==> config.mk <==
export PLATFORM = asap7
export DESIGN_NAME = cache_port_arbiter_flat
export DESIGN_NICKNAME = d
export VERILOG_FILES = /design/src/rtl/cache_port_arbiter_if.sv /design/src/rtl/cache_port_arbiter.sv /design/src/flat_wrapper.sv
export SDC_FILE = /design/constraint.sdc
export NUM_CORES = 1
export LEC_CHECK = 0
export BUFFER_PORTS_ARGS = -buffer_cell BUFx2_ASAP7_75t_R
export CAP_MARGIN = 20
export CORE_MARGIN = 2
export CORE_UTILIZATION = 45
export CORNER = WC
export CTS_CLUSTER_SIZE = 28
export DETAILED_ROUTE_END_ITERATION = 10
export PLACE_DENSITY = 0.74
export SLEW_MARGIN = 20
export SYNTH_ARGS = -nofsm -noshare
export SYNTH_HDL_FRONTEND = slang
export SYNTH_SLANG_ARGS = --single-unit
==> constraint.sdc <==
# times in ps, capacitances in fF
create_clock -name clk -period 890 [get_ports clk]
set_input_delay 178 -clock clk [delete_from_list [all_inputs] [get_ports clk]]
set_output_delay 178 -clock clk [all_outputs]
set_load 1 [all_outputs]
==> src/rtl/cache_port_arbiter_if.sv <==
// ---------------------------------------------------------------------------
// cache_port_arbiter_if
// Bundle of every non-clock signal of cache_port_arbiter: two requester
// ports, the CPU-side command/response port of the cache, and status.
//
// Signals
//   reqN_valid/we/addr/wdata   requester -> arbiter (N = 0, 1)
//   reqN_rdata/done/err        arbiter -> requester
//   cache_read/write/addr/wdata arbiter -> cache
//   cache_rdata/ready          cache -> arbiter
//   busy, owner                arbiter status
//
// Modports
//   master : the arbiter's view (drives cache command and requester replies)
//   slave  : the environment's view (requesters plus cache)
// ---------------------------------------------------------------------------
interface cache_port_arbiter_if #(
    parameter int ADDR_W  = 32,
    parameter int DATA_W  = 32,
    parameter int RDATA_W = 8
);
    logic               req0_valid;
    logic               req0_we;
    logic [ADDR_W-1:0]  req0_addr;
    logic [DATA_W-1:0]  req0_wdata;
    logic [RDATA_W-1:0] req0_rdata;
    logic               req0_done;
    logic               req0_err;

    logic               req1_valid;
    logic               req1_we;
    logic [ADDR_W-1:0]  req1_addr;
    logic [DATA_W-1:0]  req1_wdata;
    logic [RDATA_W-1:0] req1_rdata;
    logic               req1_done;
    logic               req1_err;

    logic               cache_read;
    logic               cache_write;
    logic [ADDR_W-1:0]  cache_addr;
    logic [DATA_W-1:0]  cache_wdata;
    logic [RDATA_W-1:0] cache_rdata;
    logic               cache_ready;

    logic               busy;
    logic               owner;

    modport master (
        input  req0_valid, req0_we, req0_addr, req0_wdata,
        input  req1_valid, req1_we, req1_addr, req1_wdata,
        input  cache_rdata, cache_ready,
        output req0_rdata, req0_done, req0_err,
        output req1_rdata, req1_done, req1_err,
        output cache_read, cache_write, cache_addr, cache_wdata,
        output busy, owner
    );

    modport slave (
        output req0_valid, req0_we, req0_addr, req0_wdata,
        output req1_valid, req1_we, req1_addr, req1_wdata,
        output cache_rdata, cache_ready,
        input  req0_rdata, req0_done, req0_err,
        input  req1_rdata, req1_done, req1_err,
        input  cache_read, cache_write, cache_addr, cache_wdata,
        input  busy, owner
    );
endinterface

==> src/rtl/cache_port_arbiter.sv <==
// ---------------------------------------------------------------------------
// cache_port_arbiter
// Shares the single CPU-side port of the cache between two requesters with
// round-robin arbitration and one access in flight at a time. The granted
// request is driven into the cache and held until ready; read data and a
// one-cycle done pulse go back to the owning requester.
//
// Ports
//   clk  : clock, all state on rising edge
//   rst  : asynchronous active-high reset
//   bus  : cache_port_arbiter_if.master (requesters, cache port, busy/owner)
//
// Build option
//   CACHE_ARB_TIMEOUT_EN : when defined, a WAIT watchdog aborts an access
//   after TIMEOUT_CYCLES edges without ready and pulses reqN_err instead of
//   reqN_done. When undefined, WAIT lasts indefinitely and reqN_err is 0.
//
// Every output is a register cleared by reset. The FSM runs
// IDLE -> WAIT -> RELEASE -> IDLE; RELEASE keeps the command low for one
// cycle so a requester can retire its request before the next grant.
// ---------------------------------------------------------------------------
module cache_port_arbiter #(
    parameter int ADDR_W         = 32,
    parameter int DATA_W         = 32,
    parameter int RDATA_W        = 8,
    parameter int TIMEOUT_CYCLES = 64
) (
    input  logic                 clk,
    input  logic                 rst,
    cache_port_arbiter_if.master bus
);

    typedef enum logic [1:0] {
        S_IDLE    = 2'd0,
        S_WAIT    = 2'd1,
        S_RELEASE = 2'd2
    } state_t;

    state_t             state;
    logic               last_served;
    logic               owner_r;
    logic               busy_r;
    logic               read_r;
    logic               write_r;
    logic [ADDR_W-1:0]  addr_r;
    logic [DATA_W-1:0]  wdata_r;
    logic [RDATA_W-1:0] rdata0_r;
    logic [RDATA_W-1:0] rdata1_r;
    logic               done0_r;
    logic               done1_r;

    // Grant choice: a lone requester wins; on contention the port that was
    // not served last wins.
    logic               grant;
    logic               grant_we;
    logic [ADDR_W-1:0]  grant_addr;
    logic [DATA_W-1:0]  grant_wdata;

    always_comb begin
        grant = 1'b0;
        if (bus.req0_valid && bus.req1_valid) begin
            grant = ~last_served;
        end else if (bus.req1_valid) begin
            grant = 1'b1;
        end
        grant_we    = grant ? bus.req1_we    : bus.req0_we;
        grant_addr  = grant ? bus.req1_addr  : bus.req0_addr;
        grant_wdata = grant ? bus.req1_wdata : bus.req0_wdata;
    end

`ifdef CACHE_ARB_TIMEOUT_EN
    localparam int CNT_W = $clog2(TIMEOUT_CYCLES) + 1;

    logic [CNT_W-1:0] wait_cnt;
    logic             err0_r;
    logic             err1_r;
    logic             timeout_hit;

    // wait_cnt holds the number of WAIT edges already seen without ready, so
    // the edge that finds it at TIMEOUT_CYCLES-1 is the TIMEOUT_CYCLES-th.
    assign timeout_hit = (wait_cnt == CNT_W'(TIMEOUT_CYCLES - 1));
`else
    logic [31:0] unused_timeout_cfg;
    assign unused_timeout_cfg = 32'(TIMEOUT_CYCLES);
`endif

    always_ff @(posedge clk or posedge rst) begin
        if (rst) begin
            state       <= S_IDLE;
            last_served <= 1'b1;
            owner_r     <= 1'b0;
            busy_r      <= 1'b0;
            read_r      <= 1'b0;
            write_r     <= 1'b0;
            addr_r      <= '0;
            wdata_r     <= '0;
            rdata0_r    <= '0;
            rdata1_r    <= '0;
            done0_r     <= 1'b0;
            done1_r     <= 1'b0;
`ifdef CACHE_ARB_TIMEOUT_EN
            wait_cnt    <= '0;
            err0_r      <= 1'b0;
            err1_r      <= 1'b0;
`endif
        end else begin
            done0_r <= 1'b0;
            done1_r <= 1'b0;
`ifdef CACHE_ARB_TIMEOUT_EN
            err0_r  <= 1'b0;
            err1_r  <= 1'b0;
`endif
            case (state)
                S_IDLE: begin
                    if (bus.req0_valid || bus.req1_valid) begin
                        owner_r <= grant;
                        addr_r  <= grant_addr;
                        wdata_r <= grant_wdata;
                        write_r <= grant_we;
                        read_r  <= ~grant_we;
                        busy_r  <= 1'b1;
                        state   <= S_WAIT;
`ifdef CACHE_ARB_TIMEOUT_EN
                        wait_cnt <= '0;
`endif
                    end
                end

                S_WAIT: begin
                    if (bus.cache_ready) begin
                        // Writes leave the requester's read data untouched.
                        if (owner_r) begin
                            done1_r <= 1'b1;
                            if (read_r) rdata1_r <= bus.cache_rdata;
                        end else begin
                            done0_r <= 1'b1;
                            if (read_r) rdata0_r <= bus.cache_rdata;
                        end
                        read_r      <= 1'b0;
                        write_r     <= 1'b0;
                        last_served <= owner_r;
                        state       <= S_RELEASE;
                    end
`ifdef CACHE_ARB_TIMEOUT_EN
                    else if (timeout_hit) begin
                        if (owner_r) err1_r <= 1'b1;
                        else         err0_r <= 1'b1;
                        read_r      <= 1'b0;
                        write_r     <= 1'b0;
                        last_served <= owner_r;
                        state       <= S_RELEASE;
                    end else begin
                        wait_cnt <= wait_cnt + 1'b1;
                    end
`endif
                end

                S_RELEASE: begin
                    busy_r <= 1'b0;
                    state  <= S_IDLE;
                end

                default: begin
                    busy_r  <= 1'b0;
                    read_r  <= 1'b0;
                    write_r <= 1'b0;
                    state   <= S_IDLE;
                end
            endcase
        end
    end

    assign bus.cache_read  = read_r;
    assign bus.cache_write = write_r;
    assign bus.cache_addr  = addr_r;
    assign bus.cache_wdata = wdata_r;
    assign bus.req0_rdata  = rdata0_r;
    assign bus.req1_rdata  = rdata1_r;
    assign bus.req0_done   = done0_r;
    assign bus.req1_done   = done1_r;
    assign bus.busy        = busy_r;
    assign bus.owner       = owner_r;

`ifdef CACHE_ARB_TIMEOUT_EN
    assign bus.req0_err = err0_r;
    assign bus.req1_err = err1_r;
`else
    assign bus.req0_err = 1'b0;
    assign bus.req1_err = 1'b0;
`endif

endmodule
==> src/flat_wrapper.sv <==
// flat-port wrapper written by rule: the top's interface ports become plain ports
module cache_port_arbiter_flat 
#(
    parameter int ADDR_W         = 32,
    parameter int DATA_W         = 32,
    parameter int RDATA_W        = 8,
    parameter int TIMEOUT_CYCLES = 64
)
  (clk, rst, bus_req0_valid, bus_req0_we, bus_req0_addr, bus_req0_wdata, bus_req1_valid, bus_req1_we, bus_req1_addr, bus_req1_wdata, bus_cache_rdata, bus_cache_ready, bus_req0_rdata, bus_req0_done, bus_req0_err, bus_req1_rdata, bus_req1_done, bus_req1_err, bus_cache_read, bus_cache_write, bus_cache_addr, bus_cache_wdata, bus_busy, bus_owner);
  cache_port_arbiter_if #(.ADDR_W(ADDR_W), .DATA_W(DATA_W), .RDATA_W(RDATA_W)) bus_i ();
  input  logic clk;
  input  logic rst;
  input wire logic [$bits(bus_i.req0_valid)-1:0] bus_req0_valid;
  input wire logic [$bits(bus_i.req0_we)-1:0] bus_req0_we;
  input wire logic [$bits(bus_i.req0_addr)-1:0] bus_req0_addr;
  input wire logic [$bits(bus_i.req0_wdata)-1:0] bus_req0_wdata;
  input wire logic [$bits(bus_i.req1_valid)-1:0] bus_req1_valid;
  input wire logic [$bits(bus_i.req1_we)-1:0] bus_req1_we;
  input wire logic [$bits(bus_i.req1_addr)-1:0] bus_req1_addr;
  input wire logic [$bits(bus_i.req1_wdata)-1:0] bus_req1_wdata;
  input wire logic [$bits(bus_i.cache_rdata)-1:0] bus_cache_rdata;
  input wire logic [$bits(bus_i.cache_ready)-1:0] bus_cache_ready;
  output wire logic [$bits(bus_i.req0_rdata)-1:0] bus_req0_rdata;
  output wire logic [$bits(bus_i.req0_done)-1:0] bus_req0_done;
  output wire logic [$bits(bus_i.req0_err)-1:0] bus_req0_err;
  output wire logic [$bits(bus_i.req1_rdata)-1:0] bus_req1_rdata;
  output wire logic [$bits(bus_i.req1_done)-1:0] bus_req1_done;
  output wire logic [$bits(bus_i.req1_err)-1:0] bus_req1_err;
  output wire logic [$bits(bus_i.cache_read)-1:0] bus_cache_read;
  output wire logic [$bits(bus_i.cache_write)-1:0] bus_cache_write;
  output wire logic [$bits(bus_i.cache_addr)-1:0] bus_cache_addr;
  output wire logic [$bits(bus_i.cache_wdata)-1:0] bus_cache_wdata;
  output wire logic [$bits(bus_i.busy)-1:0] bus_busy;
  output wire logic [$bits(bus_i.owner)-1:0] bus_owner;
  assign bus_i.req0_valid = bus_req0_valid;
  assign bus_i.req0_we = bus_req0_we;
  assign bus_i.req0_addr = bus_req0_addr;
  assign bus_i.req0_wdata = bus_req0_wdata;
  assign bus_i.req1_valid = bus_req1_valid;
  assign bus_i.req1_we = bus_req1_we;
  assign bus_i.req1_addr = bus_req1_addr;
  assign bus_i.req1_wdata = bus_req1_wdata;
  assign bus_i.cache_rdata = bus_cache_rdata;
  assign bus_i.cache_ready = bus_cache_ready;
  assign bus_req0_rdata = bus_i.req0_rdata;
  assign bus_req0_done = bus_i.req0_done;
  assign bus_req0_err = bus_i.req0_err;
  assign bus_req1_rdata = bus_i.req1_rdata;
  assign bus_req1_done = bus_i.req1_done;
  assign bus_req1_err = bus_i.req1_err;
  assign bus_cache_read = bus_i.cache_read;
  assign bus_cache_write = bus_i.cache_write;
  assign bus_cache_addr = bus_i.cache_addr;
  assign bus_cache_wdata = bus_i.cache_wdata;
  assign bus_busy = bus_i.busy;
  assign bus_owner = bus_i.owner;
  cache_port_arbiter #(.ADDR_W(ADDR_W), .DATA_W(DATA_W), .RDATA_W(RDATA_W), .TIMEOUT_CYCLES(TIMEOUT_CYCLES)) u_core (.clk(clk), .rst(rst), .bus(bus_i));
endmodule
==> asap7_excerpts/config.mk <==
# From asap7/config.mk (excerpt)
# A value set with ?= is a default, which the design's own settings replace.
export DONT_USE_CELLS          = *x1p*_ASAP7* *xp*_ASAP7*
export DONT_USE_CELLS          += SDF* ICG*
export MIN_ROUTING_LAYER       ?= M2
export MIN_CLK_ROUTING_LAYER   ?= M4
export MAX_ROUTING_LAYER       ?= M7
==> asap7_excerpts/tech.lef <==
# From asap7/lef/asap7_tech_1x_201209.lef (excerpt)
LAYER M2
  TYPE ROUTING ;
  DIRECTION HORIZONTAL ;
  WIDTH 0.018 ;
  PITCH 0.045 0.036 ;
END M2
LAYER M3
  TYPE ROUTING ;
  DIRECTION VERTICAL ;
  PITCH 0.036 ;
  WIDTH 0.018 ;
END M3
LAYER M4
  TYPE ROUTING ;
  DIRECTION HORIZONTAL ;
  PITCH 0.048 ;
  WIDTH 0.024 ;
END M4
LAYER M5
  TYPE ROUTING ;
  DIRECTION VERTICAL ;
  PITCH 0.048 ;
  WIDTH 0.024 ;
END M5
LAYER M6
  TYPE ROUTING ;
  DIRECTION HORIZONTAL ;
  PITCH 0.064 ;
  WIDTH 0.032 ;
END M6
LAYER M7
  TYPE ROUTING ;
  DIRECTION VERTICAL ;
  PITCH 0.064 ;
  WIDTH 0.032 ;
  TYPE ROUTING ;
  DIRECTION VERTICAL ;
END M7
# From asap7/lef/asap7sc7p5t_28_R_1x_220121a.lef (excerpt)
SITE asap7sc7p5t
  CLASS CORE ;
  SIZE 0.054 BY 0.270 ;
END asap7sc7p5t
==> asap7_excerpts/setRC.tcl <==
# From asap7/setRC.tcl (excerpt)
# Resistance in kohm and capacitance in fF, per um of wire. Final timing uses extracted values instead.
set_layer_rc -layer M2 -resistance 4.62311E-02 -capacitance 1.84542E-01
set_layer_rc -layer M3 -resistance 3.63251E-02 -capacitance 1.53955E-01
set_layer_rc -layer M4 -resistance 2.03083E-02 -capacitance 1.89434E-01
set_layer_rc -layer M5 -resistance 1.93005E-02 -capacitance 1.71593E-01
set_layer_rc -layer M6 -resistance 1.18619E-02 -capacitance 1.76146E-01
set_layer_rc -layer M7 -resistance 1.25311E-02 -capacitance 1.47030E-01
set_wire_rc -signal -resistance 3.23151E-02 -capacitance 1.73323E-01
set_wire_rc -clock -resistance 5.13971E-02 -capacitance 1.44549E-01
==> asap7_excerpts/cells.lib <==
/* Parts of the Liberty data used for synthesis and timing (excerpt, values as in the source). It
   holds, for a selection of cell families, the type with the most instances after synthesis of run
   1. Some cells of the worst setup path after layout of run 1 are included. Delay tables are given
   for some arcs of that path. Further tables are examples, with their first few index points only.
   All files have the units and conditions of the first. Everything else is left out. */
/* asap7/lib/NLDM/asap7sc7p5t_INVBUF_RVT_SS_nldm_220122.lib.gz */
library (asap7sc7p5t_INVBUF_RVT_SS_nldm_211120) {
  delay_model : table_lookup;
  capacitive_load_unit (1,ff);
  leakage_power_unit : "1pW";
  time_unit : "1ps";
  voltage_unit : "1V";
  nom_temperature : 100;
  nom_voltage : 0.63;
  operating_conditions (PVT_0P63V_100C) {
    process : 1;
    temperature : 100;
    voltage : 0.63;
  }
  lu_table_template (delay_template_7x7_x1) {
    variable_1 : input_net_transition;
    variable_2 : total_output_net_capacitance;
  }
  cell (BUFx2_ASAP7_75t_R) {
    area : 0.0729;
    pin (Y) {
      direction : output;
      function : "A";
      max_capacitance : 92.16;
      timing () {
        related_pin : "A";
        timing_sense : positive_unate;
        timing_type : combinational;
        cell_rise (delay_template_7x7_x1) {
          index_1 ("5, 10, 20, 40, 80, 160, 320");
          index_2 ("1.44, 2.88, 5.76, 11.52, 23.04, 46.08, 92.16");
          values ( \
            "24.4071, 29.7048, 39.3654, 58.0474, 95.0163, 168.819, 316.285", \
            "26.3042, 31.6256, 41.1868, 59.9505, 96.839, 170.67, 318.201", \
            "29.897, 35.1704, 44.8399, 63.53, 100.531, 174.337, 321.807", \
            "36.702, 41.9959, 51.6744, 70.2806, 107.291, 181.112, 328.579", \
            "46.8935, 52.3365, 62.1418, 80.8792, 117.768, 191.583, 339.081", \
            "60.9308, 66.7068, 76.5867, 95.437, 132.318, 205.994, 353.48", \
            "79.8397, 86.3696, 96.8407, 115.442, 152.355, 226.391, 373.977" \
          );
        }
      }
    }
    pin (A) {
      direction : input;
      capacitance : 0.5065;
    }
  }
  cell (INVx1_ASAP7_75t_R) {
    area : 0.04374;
    leakage_power () {
      value : 707.158;
    }
    pin (Y) {
      direction : output;
      function : "!A";
      max_capacitance : 46.08;
    }
    pin (A) {
      direction : input;
      capacitance : 0.578766;
    }
  }
}
/* asap7/lib/NLDM/asap7sc7p5t_OA_RVT_SS_nldm_211120.lib.gz */
library (asap7sc7p5t_OA_RVT_SS_nldm_211120) {
  lu_table_template (delay_template_7x7_x1) {
    variable_1 : input_net_transition;
    variable_2 : total_output_net_capacitance;
  }
  cell (OA21x2_ASAP7_75t_R) {
    area : 0.10206;
    leakage_power () {
      value : 2495.68;
    }
    pin (Y) {
      direction : output;
      function : "(A1 * B) + (A2 * B)";
      max_capacitance : 92.16;
      timing () {
        related_pin : "A2";
        timing_sense : positive_unate;
        timing_type : combinational;
        cell_rise (delay_template_7x7_x1) {
          index_1 ("5, 10, 20, 40, 80, 160, 320");
          index_2 ("1.44, 2.88, 5.76, 11.52, 23.04, 46.08, 92.16");
          values ( \
            "29.5848, 35.3592, 45.4641, 64.3641, 101.466, 175.329, 322.85", \
            "31.1378, 36.9426, 47.0642, 66.0335, 103.02, 176.994, 324.393", \
            "34.4244, 40.1702, 50.2731, 69.1992, 106.305, 180.182, 327.698", \
            "40.7443, 46.4653, 56.5357, 75.4078, 112.544, 186.43, 333.962", \
            "50.5105, 56.3339, 66.6191, 85.5884, 122.577, 196.467, 344.012", \
            "64.0367, 69.9439, 80.5234, 99.415, 136.62, 210.302, 357.714", \
            "82.2653, 89.0499, 99.8085, 118.842, 156.047, 230.186, 377.94" \
          );
        }
      }
    }
    pin (A1) {
      direction : input;
      capacitance : 0.513005;
    }
    pin (A2) {
      direction : input;
      capacitance : 0.542924;
    }
    pin (B) {
      direction : input;
      capacitance : 0.531608;
    }
  }
}
/* asap7/lib/NLDM/asap7sc7p5t_SEQ_RVT_SS_nldm_220123.lib */
library (asap7sc7p5t_SEQ_RVT_SS_nldm_220123) {
  power_lut_template (passive_power_template_7x1) {
    variable_1 : input_transition_time;
  }
  cell (DFFASRHQNx1_ASAP7_75t_R) {
    area : 0.37908;
    leakage_power () {
      value : 4004.39;
    }
    pin (QN) {
      direction : output;
      function : "IQN";
      max_capacitance : 46.08;
    }
    pin (CLK) {
      direction : input;
      capacitance : 0.433982;
      internal_power () {
        when : "(!D * !RESETN * !SETN * !QN)";
        rise_power (passive_power_template_7x1) {
          index_1 ("5, 10");
          values ( \
            "0.212268, 0.210696" \
          );
        }
      }
    }
    pin (D) {
      direction : input;
      capacitance : 0.527811;
    }
    pin (RESETN) {
      direction : input;
      capacitance : 0.704025;
    }
    pin (SETN) {
      direction : input;
      capacitance : 1.02641;
    }
    ff (IQN,IQNN) {
      clear : "!SETN";
      clocked_on : "CLK";
      next_state : "!D";
      preset : "!RESETN";
    }
  }
}
Word level (Yosys, flattened, before mapping)

Index checks and enable logic that the tools add are counted.

Equality and inequality tests: 4
Multiplexer cells: 21
Bitwise operators: 5
Reductions and logical operators: 10

Operator list:

| cell                                                                    | count |
|---|---|
| 32-bit two-way mux                                                      | 2 |
| 1-bit two-way mux                                                       | 13 |
| 2-bit AND reduction                                                     | 4 |
| 4-bit AND reduction                                                     | 2 |
| 1-bit one-hot mux with 3 select lines                                   | 2 |
| 1-bit inverter                                                          | 5 |
| 2-bit two-way mux                                                       | 2 |
| 2-bit one-hot mux with 2 select lines                                   | 1 |
| 3-bit AND reduction                                                     | 1 |
| 2-bit by 1-bit == test with 1-bit output, second input constant         | 1 |
| 2-bit == test, second input constant                                    | 1 |
| 2-bit logical NOT                                                       | 1 |
| 2-bit by 1-bit inequality test with 1-bit output, second input constant | 1 |
| 2-bit inequality test, second input constant                            | 1 |
| 1-bit one-hot mux with 2 select lines                                   | 1 |
| 1-bit logical AND                                                       | 1 |
| 1-bit logical OR                                                        | 1 |

Register bits after elaboration: 89
Output and inout bits: 88
Logic and storage cells: 52

Depth between registers and ports, before layout

Gate-level depths: netlist of run 1.

Word-level depth: 6
Mapped depth: 6
Depth with buffers taken out: 4

Least setup slack after synthesis of run 1

Ideal clock, no wire load.

Path type: in2reg
Start point: in bus_cache_ready
End point: reg u_core.rdata0_r[0] (netlist: u_core.bus.req0_rdata[0])
Arrival: 388.2 ps
Required time: 856.0 ps
Setup slack: 467.8 ps
Stages: 6
Buffers on the path: 2
Cells stage by stage: INVx1 OR5x1 BUFx6f BUFx12f NAND2x1 OA21x2

Word-level cells in the longest chain between the ends: 1

RTL lines:

| what                                 | RTL line                  | RTL |
|---|---|---|
| from (decl)                          | flat_wrapper.sv:22        | `input wire logic [$bits(bus_i.cache_ready)-1:0] bus_cache_ready;` |
| 4-bit AND reduction (no source line) | --                        |  |
| to (signal assigned)                 | cache_port_arbiter.sv:137 | `if (read_r) rdata0_r <= bus.cache_rdata;` |
| to (decl)                            | cache_port_arbiter.sv:47  | `logic [RDATA_W-1:0] rdata0_r;` |

No other way between the ends.
A chain may end at the register's enable or synchronous reset.

Worst setup path in the final report of run 1

Start point: in bus_req1_valid
End point: reg u_core.addr_r[18] (netlist: u_core.bus.cache_addr[18])

Word-level cells in the longest chain between the ends: 3

RTL lines:

| what                                                          | RTL line                                           | RTL |
|---|---|---|
| from (decl)                                                   | flat_wrapper.sv:17                                 | `input wire logic [$bits(bus_i.req1_valid)-1:0] bus_req1_valid;` |
| 1-bit two-way mux / 1-bit logical AND (equally long branches) | cache_port_arbiter.sv:63, cache_port_arbiter.sv:61 |  |
| 1-bit two-way mux                                             | cache_port_arbiter.sv:61                           | `if (bus.req0_valid && bus.req1_valid) begin` |
| 32-bit two-way mux                                            | cache_port_arbiter.sv:67                           | `grant_addr = grant ? bus.req1_addr : bus.req0_addr;` |
| to (signal assigned)                                          | cache_port_arbiter.sv:117                          | `addr_r <= grant_addr;` |
| to (decl)                                                     | cache_port_arbiter.sv:45                           | `logic [ADDR_W-1:0] addr_r;` |

Parallel ways exist; a longest one is shown, timed or not.

The excerpt's cells in the synthesized netlist of run 1

Instances and area:

| library cell                  | count | total area (um^2) |
|---|---|---|
| INVx1                         | 90    | 3.937 |
| DFFASRHQNx1                   | 89    | 33.738 |
| OA21x2                        | 82    | 8.369 |
| BUFx2                         | 25    | 1.822 |
| types not in the excerpt (18) | 185   | 20.689 |
| all cells                     | 471   | 68.555 |

Slew, load and delay along the final worst setup path of run 1

With extracted wires. A load is pins plus wire; the timer also models wire resistance, so a delay can differ from the table's value at that load.

Path type: in2reg
Input arrival: 178.0 ps

Arcs:

| library cell | arc     | transitions  | wire delay to the input (ps) | input transition (ps) | load capacitance (fF) | arc delay (ps) |
|---|---|---|---|---|---|---|
| BUFx2        | A -> Y  | rise -> rise | 0.0                          | 0.2                   | 23.20                 | 88.0 |
| OA21x2       | A2 -> Y | rise -> rise | 3.9                          | 184.2                 | 28.27                 | 153.8 |
| BUFx2        | A -> Y  | rise -> rise | 4.6                          | 220.8                 | 20.39                 | 128.4 |
| OA21x2       | A2 -> Y | rise -> rise | 8.7                          | 163.6                 | 0.76                  | 61.6 |

Arrival: 627.1 ps
Required time: 954.9 ps
Setup slack: 327.8 ps

==> results.tsv, run 1 <==
metric	value	unit
CP required	955	ps
global-route wire length before repair	2.83	mm
Antenna Nets Post-Route	0	
Routed WL per cell	2.21	um
Pre-antenna DRT Iters	4	
CP top delay family	buffers and inverters	
main combinational cell family by area after synthesis	compound AO/OA/AOI/OAI gates	
peak supply drop	0.00134	V
vias in the first global route	5215	
slowest cell delay on critical path	154	ps
Ys Warns	1	
sequential share of the synthesized area	49.2	%
setup bufs post-CTS	0	
Hold Crit Start	u_core.last_served	
routed vias	5557	
DRC Markers	0	
Worst Hold Path EP	u_core.last_served	
Final nets	911	
RePlAce Congestion	0.584	
DPL Wire Length	1.50	mm
Post-Synthesis Cells	471	
XOR/XNOR Fraction of Synth Area	0	%
Worst R2R Setup Slack	369	ps
grt total ovfl	0	
Netlist cell types	22	
FILL cells	831	
R2R Path End	u_core.bus.cache_addr[18]	
Slew HR	25.8	%
Worst Path Buf+Inv	2	
Die Area	267	um2
final hold violations	0	
Fin Setup TNS	0	ps
CTS root buf	BUFx4	
num rows	45	
FF+latch count, synth	89	
die height	16.3	um
share of cells above drive strength 1	52.4	%
Area contributors post-synth	DFFASRHQNx1 (49%), AO221x1 (14%), OA21x2 (12%)	
GRT Total Usage	8.48	%
Syn-to-layout area delta	32.2	%
Power Dens Cells	5250	mW/mm2
Max Cap Viol	0	
Compound-Gate Fraction of Synth Area	27.1	%
Post-Route WL	1.90	mm
Hold Buf Count CTS	0	
startpoint types	primary input	
status	completed	
fmax	1780	MHz
worst-margin pin slew	237	ps
# resized after CTS	0	
Sink Count	89	
Setup CP Type	primary input to register	
largest net degree at the start of global routing	63	
max-slew violation count	0	
Tcrit/Tclk final	63.2	%
Max clock buf depth	2	
port bufs	228	
Worst-path clk slew	34	ps
Setup crit end kind	register	
Pleak	826	nW
WL M3	800	um
simple logic cell fraction of the synthesized area	12.0	%
post-synth top area share	49.2	%
CTS tree	done	
Clock Latency Late Sink	93	ps
ANT cells	0	
Placeable Area	149	um2
area leader, netlist	DFFASRHQNx1	
hold path cells	1	
Hold Path Class	register to register	
Initial Util	46.0	%
RSZ-0062 raised after global routing	false	
Vias per Instance	6.45	
Num CTS Buffers	9	
CP arrival	627	ps
worst hold slack	84.0	ps
worst r2r src	u_core.state[0]	
WL M4	274	um
Worst Clk Skew	5.68	ps
crit path time final	562	ps
Mapped Area	68.6	um2
M2 Routed Length	621	um
critical path cell sequence	BUFx2, OA21x2, BUFx2, OA21x2	
Crit Path Max Fanout	41	
slowest CP cell	OA21x2	
syn_area_per_cell	0.146	um2
Starting DRT DRC Count	179	
H-tree levels	3	
Final setup viols	0	
Worst Reg-to-Reg Cells	4	
post-synthesis adder-cell area fraction	0	%
Chip Width	16.3	um
IO Count	231	
## kinds of logic (layout without fill, tap and decap cells)
family | count (synthesis) | in the layout
AO/OA/AOI/OAI | 154 | 154
other | 2 | 91
buffers and inverters | 133 | 344
flip-flops | 89 | 89
AND/OR/NAND/NOR | 93 | 93
## routing by layer
metal,track usage (%),up-vias,share of wire [%]
M1,-,2074,-
M2,16.8,2883,33
M3,14.9,447,42
M4,4.73,153,14
M5,5.79,0,11
M6,0,0,0
M7,0,-,0
## power by group
group	total [W]	internal (W)	switching (W)
clock network	0.0000536	0.0000246	0.0000290
logic	0.000237	0.000128	0.000109
registers	0.000185	0.000166	0.0000189
total	0.000476	0.000318	0.000157
## area by class of cell
class | instances | area (um2) | area share [%]
sequential | 89 | 33.7 | 37.2
multi-input combinational | 247 | 26.8 | 29.6
timing repair buffer | 238 | 17.7 | 19.6
inverter | 92 | 4.11 | 4.54
tie | 91 | 3.98 | 4.39
tap | 90 | 2.62 | 2.90
clock buffer | 12 | 1.47 | 1.63
clock inverter | 2 | 0.146 | 0.161
## worst max path at each step
stage | start | endpoint | cells after the start | slack [ps]
2_1_floorplan | rst | u_core.last_served | 1 | 169
3_3_place_gp | bus_req1_valid | u_core.bus.cache_addr[14] | 4 | 233
3_5_place_dp | bus_req1_valid | u_core.bus.cache_addr[16] | 4 | 226
4_1_cts | bus_req1_valid | u_core.bus.cache_addr[16] | 4 | 329
6_report | bus_req1_valid | u_core.bus.cache_addr[18] | 4 | 328
5_1_grt | bus_req1_valid | u_core.bus.cache_addr[13] | 4 | 315
## per-stage QoR
stage                     instances  util, %  worst slack [ps]  power, W  instance area (um2)
after floorplan                 560        -               169  0.000355                 72.4
after CTS                       857     60.4               329  0.000478                 90.0
after detailed placement        843     59.3               226  0.000425                 88.4
after global placement          843     59.3               233  0.000422                 88.4
after global routing            861     60.8               315  0.000497                 90.6
final                           861     60.8               328  0.000476                 90.6
## cells in the final DEF (no fill, tap or decap), types with 3 or more instances in the layout
master / instances
TIEHIx1: 89
AND2x2: 65
AO221x1: 65
INVx1: 89
NOR2x1: 5
AO21x1: 3
BUFx2: 232
INVx3: 3
NAND2x1: 18
BUFx4: 9
OA21x2: 82
DFFASRHQNx1: 89
## state kept, by name (all words and copies together) (netlist names), 2 cells and up
name                    count
u_core.bus.cache_wdata     32
u_core.bus.req0_rdata       8
u_core.bus.req1_rdata       8
u_core.state                2
u_core.bus.cache_addr      32
## synthesized netlist by cell type
library cell and number:
DFFASRHQNx1 89, AO221x1 65, BUFx4f 2, INVx3 1, OAI21x1 1, INVx1 90
NOR2x1 5, TIELOx1 1, OR5x1 2, AO21x1 4, AOI21x1 2, AND2x4 1
INVx2 1, OR3x1 2, NAND2x1 18, BUFx6f 4, BUFx2 25, OA21x2 82
AND2x2 65, BUFx3 8, TIEHIx1 1, BUFx12f 2
Note: power is estimated with default switching activity, not from simulation.
==> inputs of run 2 (changes only) <==
--- a/config.mk
+++ b/config.mk
@@ -12,7 +12,7 @@
 export CORNER = WC
 export CTS_CLUSTER_SIZE = 28
 export DETAILED_ROUTE_END_ITERATION = 10
-export PLACE_DENSITY = 0.74
+export PLACE_DENSITY = 0.77
 export SLEW_MARGIN = 20
 export SYNTH_ARGS = -nofsm -noshare
 export SYNTH_HDL_FRONTEND = slang
==> constraint.sdc (replaced) <==
# times in ps, capacitances in fF
create_clock -name clk -period 480 [get_ports clk]
set_input_delay 96 -clock clk [delete_from_list [all_inputs] [get_ports clk]]
set_output_delay 96 -clock clk [all_outputs]
set_load 1 [all_outputs]
==> run 2 against run 1 <==
Against the previous run:
- global-route usage increased by 0.069 points
- first-iteration DRC count rose by 36%
- register-to-register slack got worse by 310 ps
- critical path depth rose by 1
- final cell count is 0.46% higher
- die area unchanged
- routed wire length grew 0.53%
- via count is 2.1% higher
- hold slack got worse by 49 ps
- clock power is 110% higher
- sequential cell count unchanged
- sequential power is 85% higher
- largest cell class unchanged
==> results.tsv, run 2 (synthesis gave the netlist of run 1 again) <==
metric	value	unit	change
worst-margin pin slew	200	ps	was 237 ps
num rows	45		unchanged
share of cells above drive strength 1	52.6	%	was 52.4%
RePlAce Congestion	0.600		was 0.584
Sink Count	89		unchanged
Tcrit/Tclk final	88.0	%	
startpoint types	register		was primary input
CP required	545	ps	was 955 ps
Final setup viols	0		unchanged
Fin Setup TNS	0	ps	unchanged
routed vias	5671		was 5557
Max clock buf depth	2		unchanged
Non-Filler Instances	865		was 861
Worst Reg-to-Reg Cells	5		was 4
Hold Crit Start	bus_cache_rdata[4]		was u_core.last_served
vias in the first global route	5403		was 5215
final hold violations	0		unchanged
Hold Path Class	primary input to register		was register to register
max-slew violation count	0		unchanged
GRT Total Usage	8.54	%	was 8.48%
die height	16.3	um	unchanged
Final nets	914		was 911
Worst R2R Setup Slack	58	ps	was 369 ps
Placeable Area	149	um2	unchanged
DRC Markers	0		unchanged
DPL Wire Length	1.49	mm	was 1.50 mm
RSZ-0062 raised after global routing	false		unchanged
Chip Width	16.3	um	unchanged
Num CTS Buffers	9		unchanged
M2 Routed Length	608	um	was 621 um
fmax	2370	MHz	
worst slack, placed	73.3	ps	was 226 ps
Post-Route WL	1.91	mm	was 1.90 mm
Setup CP Type	register to register		was primary input to register
Vias per Instance	6.56		was 6.45
post-layout util	61.2	%	was 60.8%
# resized after CTS	0		unchanged
Worst Clk Skew	5.93	ps	was 5.68 ps
WL M4	242	um	was 274 um
CTS root buf	BUFx4		unchanged
Slew HR	37.6	%	was 25.8%
commonest non-fill, non-tap cell in the layout	BUFx2		unchanged
Die Area	267	um2	unchanged
IO Count	231		unchanged
Crit Path Max Fanout	45		was 41
WL M3	852	um	was 800 um
R2R Path End	u_core.bus.cache_addr[3]		was u_core.bus.cache_addr[18]
Setup crit end kind	register		unchanged
Initial Util	46.0	%	unchanged
Syn-to-layout area delta	32.9	%	was 32.2%
worst r2r src	u_core.state[1]		was u_core.state[0]
Worst Hold Path EP	u_core.bus.req0_rdata[4]		was u_core.last_served
CTS tree	done		unchanged
most frequent cells in the layout	BUFx2 (234), INVx1 (89), DFFASRHQNx1 (89), TIEHIx1 (89), OA21x2 (82)		was BUFx2 (232), INVx1 (89), DFFASRHQNx1 (89), TIEHIx1 (89), OA21x2 (82)
port bufs	228		unchanged
crit path time final	422	ps	
ANT cells	0		unchanged
CP arrival	487	ps	was 627 ps
hold path cells	2		was 1
Starting DRT DRC Count	243		was 179
DR top layer	M7		was M5
H-tree levels	3		unchanged
Routed WL per cell	2.21	um	about the same
placed cells	850		was 843
Power Dens Cells	9850	mW/mm2	was 5250 mW/mm2
Antenna Nets Post-Route	0		unchanged
Clock Latency Late Sink	93	ps	about the same
largest net degree at the start of global routing	67		was 63
Worst-path clk slew	37	ps	was 34 ps
peak supply drop	0.00233	V	was 0.00134 V
fin worst setup slack	57.8	ps	was 328 ps
FILL cells	821		was 831
Max Cap Viol	0		unchanged
setup bufs post-CTS	0		unchanged
grt total ovfl	0		unchanged
Hold Buf Count CTS	0		unchanged
global-route wire length before repair	2.88	mm	was 2.83 mm
Pleak	837	nW	was 826 nW
Pre-antenna DRT Iters	4		unchanged
status	completed		unchanged
## run 2: cell types whose count changed in the layout (fill, tap and decap cells not counted), sizes merged
cell / change
BUF: +6
INV: -2
## run 2: how the worst max path moves through the flow
| stage | from | to | slack, ps | cells past startpoint |
|---|---|---|---|---|
| 4_1_cts | u_core.state[1] | u_core.bus.cache_write | 67 | 5 |
| 2_1_floorplan | rst | u_core.last_served | 112 | 1 |
| 3_3_place_gp | u_core.state[1] | u_core.bus.cache_write | 79 | 5 |
| 3_5_place_dp | u_core.state[1] | u_core.bus.cache_write | 73 | 5 |
| 5_1_grt | u_core.state[1] | u_core.bus.cache_addr[2] | 49 | 5 |
| 6_report | u_core.state[1] | u_core.bus.cache_addr[3] | 58 | 5 |
## run 2: layout make-up
type                    count  area, um2  share of cell area [%]
multi-input cells         247       26.8                    29.4
flip-flops and latches     89       33.7                    37.0
clock buffers              15       1.98                    2.18
tie cells                  91       3.98                    4.37
repair buffers            241       17.9                    19.6
well taps                  90       2.62                    2.88
inverters                  92       4.11                    4.51
## run 2: stage by stage
step | instance area, um2 | hold slack (ps) | power [W]
finish | 91.1 | 34.7 | 0.000897
global route | 91.1 | 25.6 | 0.000935
CTS | 91.1 | 29.7 | 0.000905
detailed placement | 89.1 | 86.1 | 0.000793
global placement | 89.1 | 85.3 | 0.000787
floorplan | 72.5 | 81.2 | 0.000658
## run 2: power by group
part / internal [W] / total [W] / switching [W]
logic: 0.000237 / 0.000441 / 0.000203
registers: 0.000307 / 0.000343 / 0.0000357
clock network: 0.0000607 / 0.000114 / 0.0000529
## run 2: routing by layer
layer  track usage [%]  vias up
M6                   0        2
M4                4.14      149
M7               0.215        -
M5                5.81        2
M3                16.0      444
M2                16.2     2993
M1                   -     2081
## run 2: critical path, stage by stage (launching register included)
cell and delay [ps]:
DFFASRHQNx1 128, AND2x4 51, OAI21x1 13, BUFx3 77
AO221x1 66, OA21x2 34
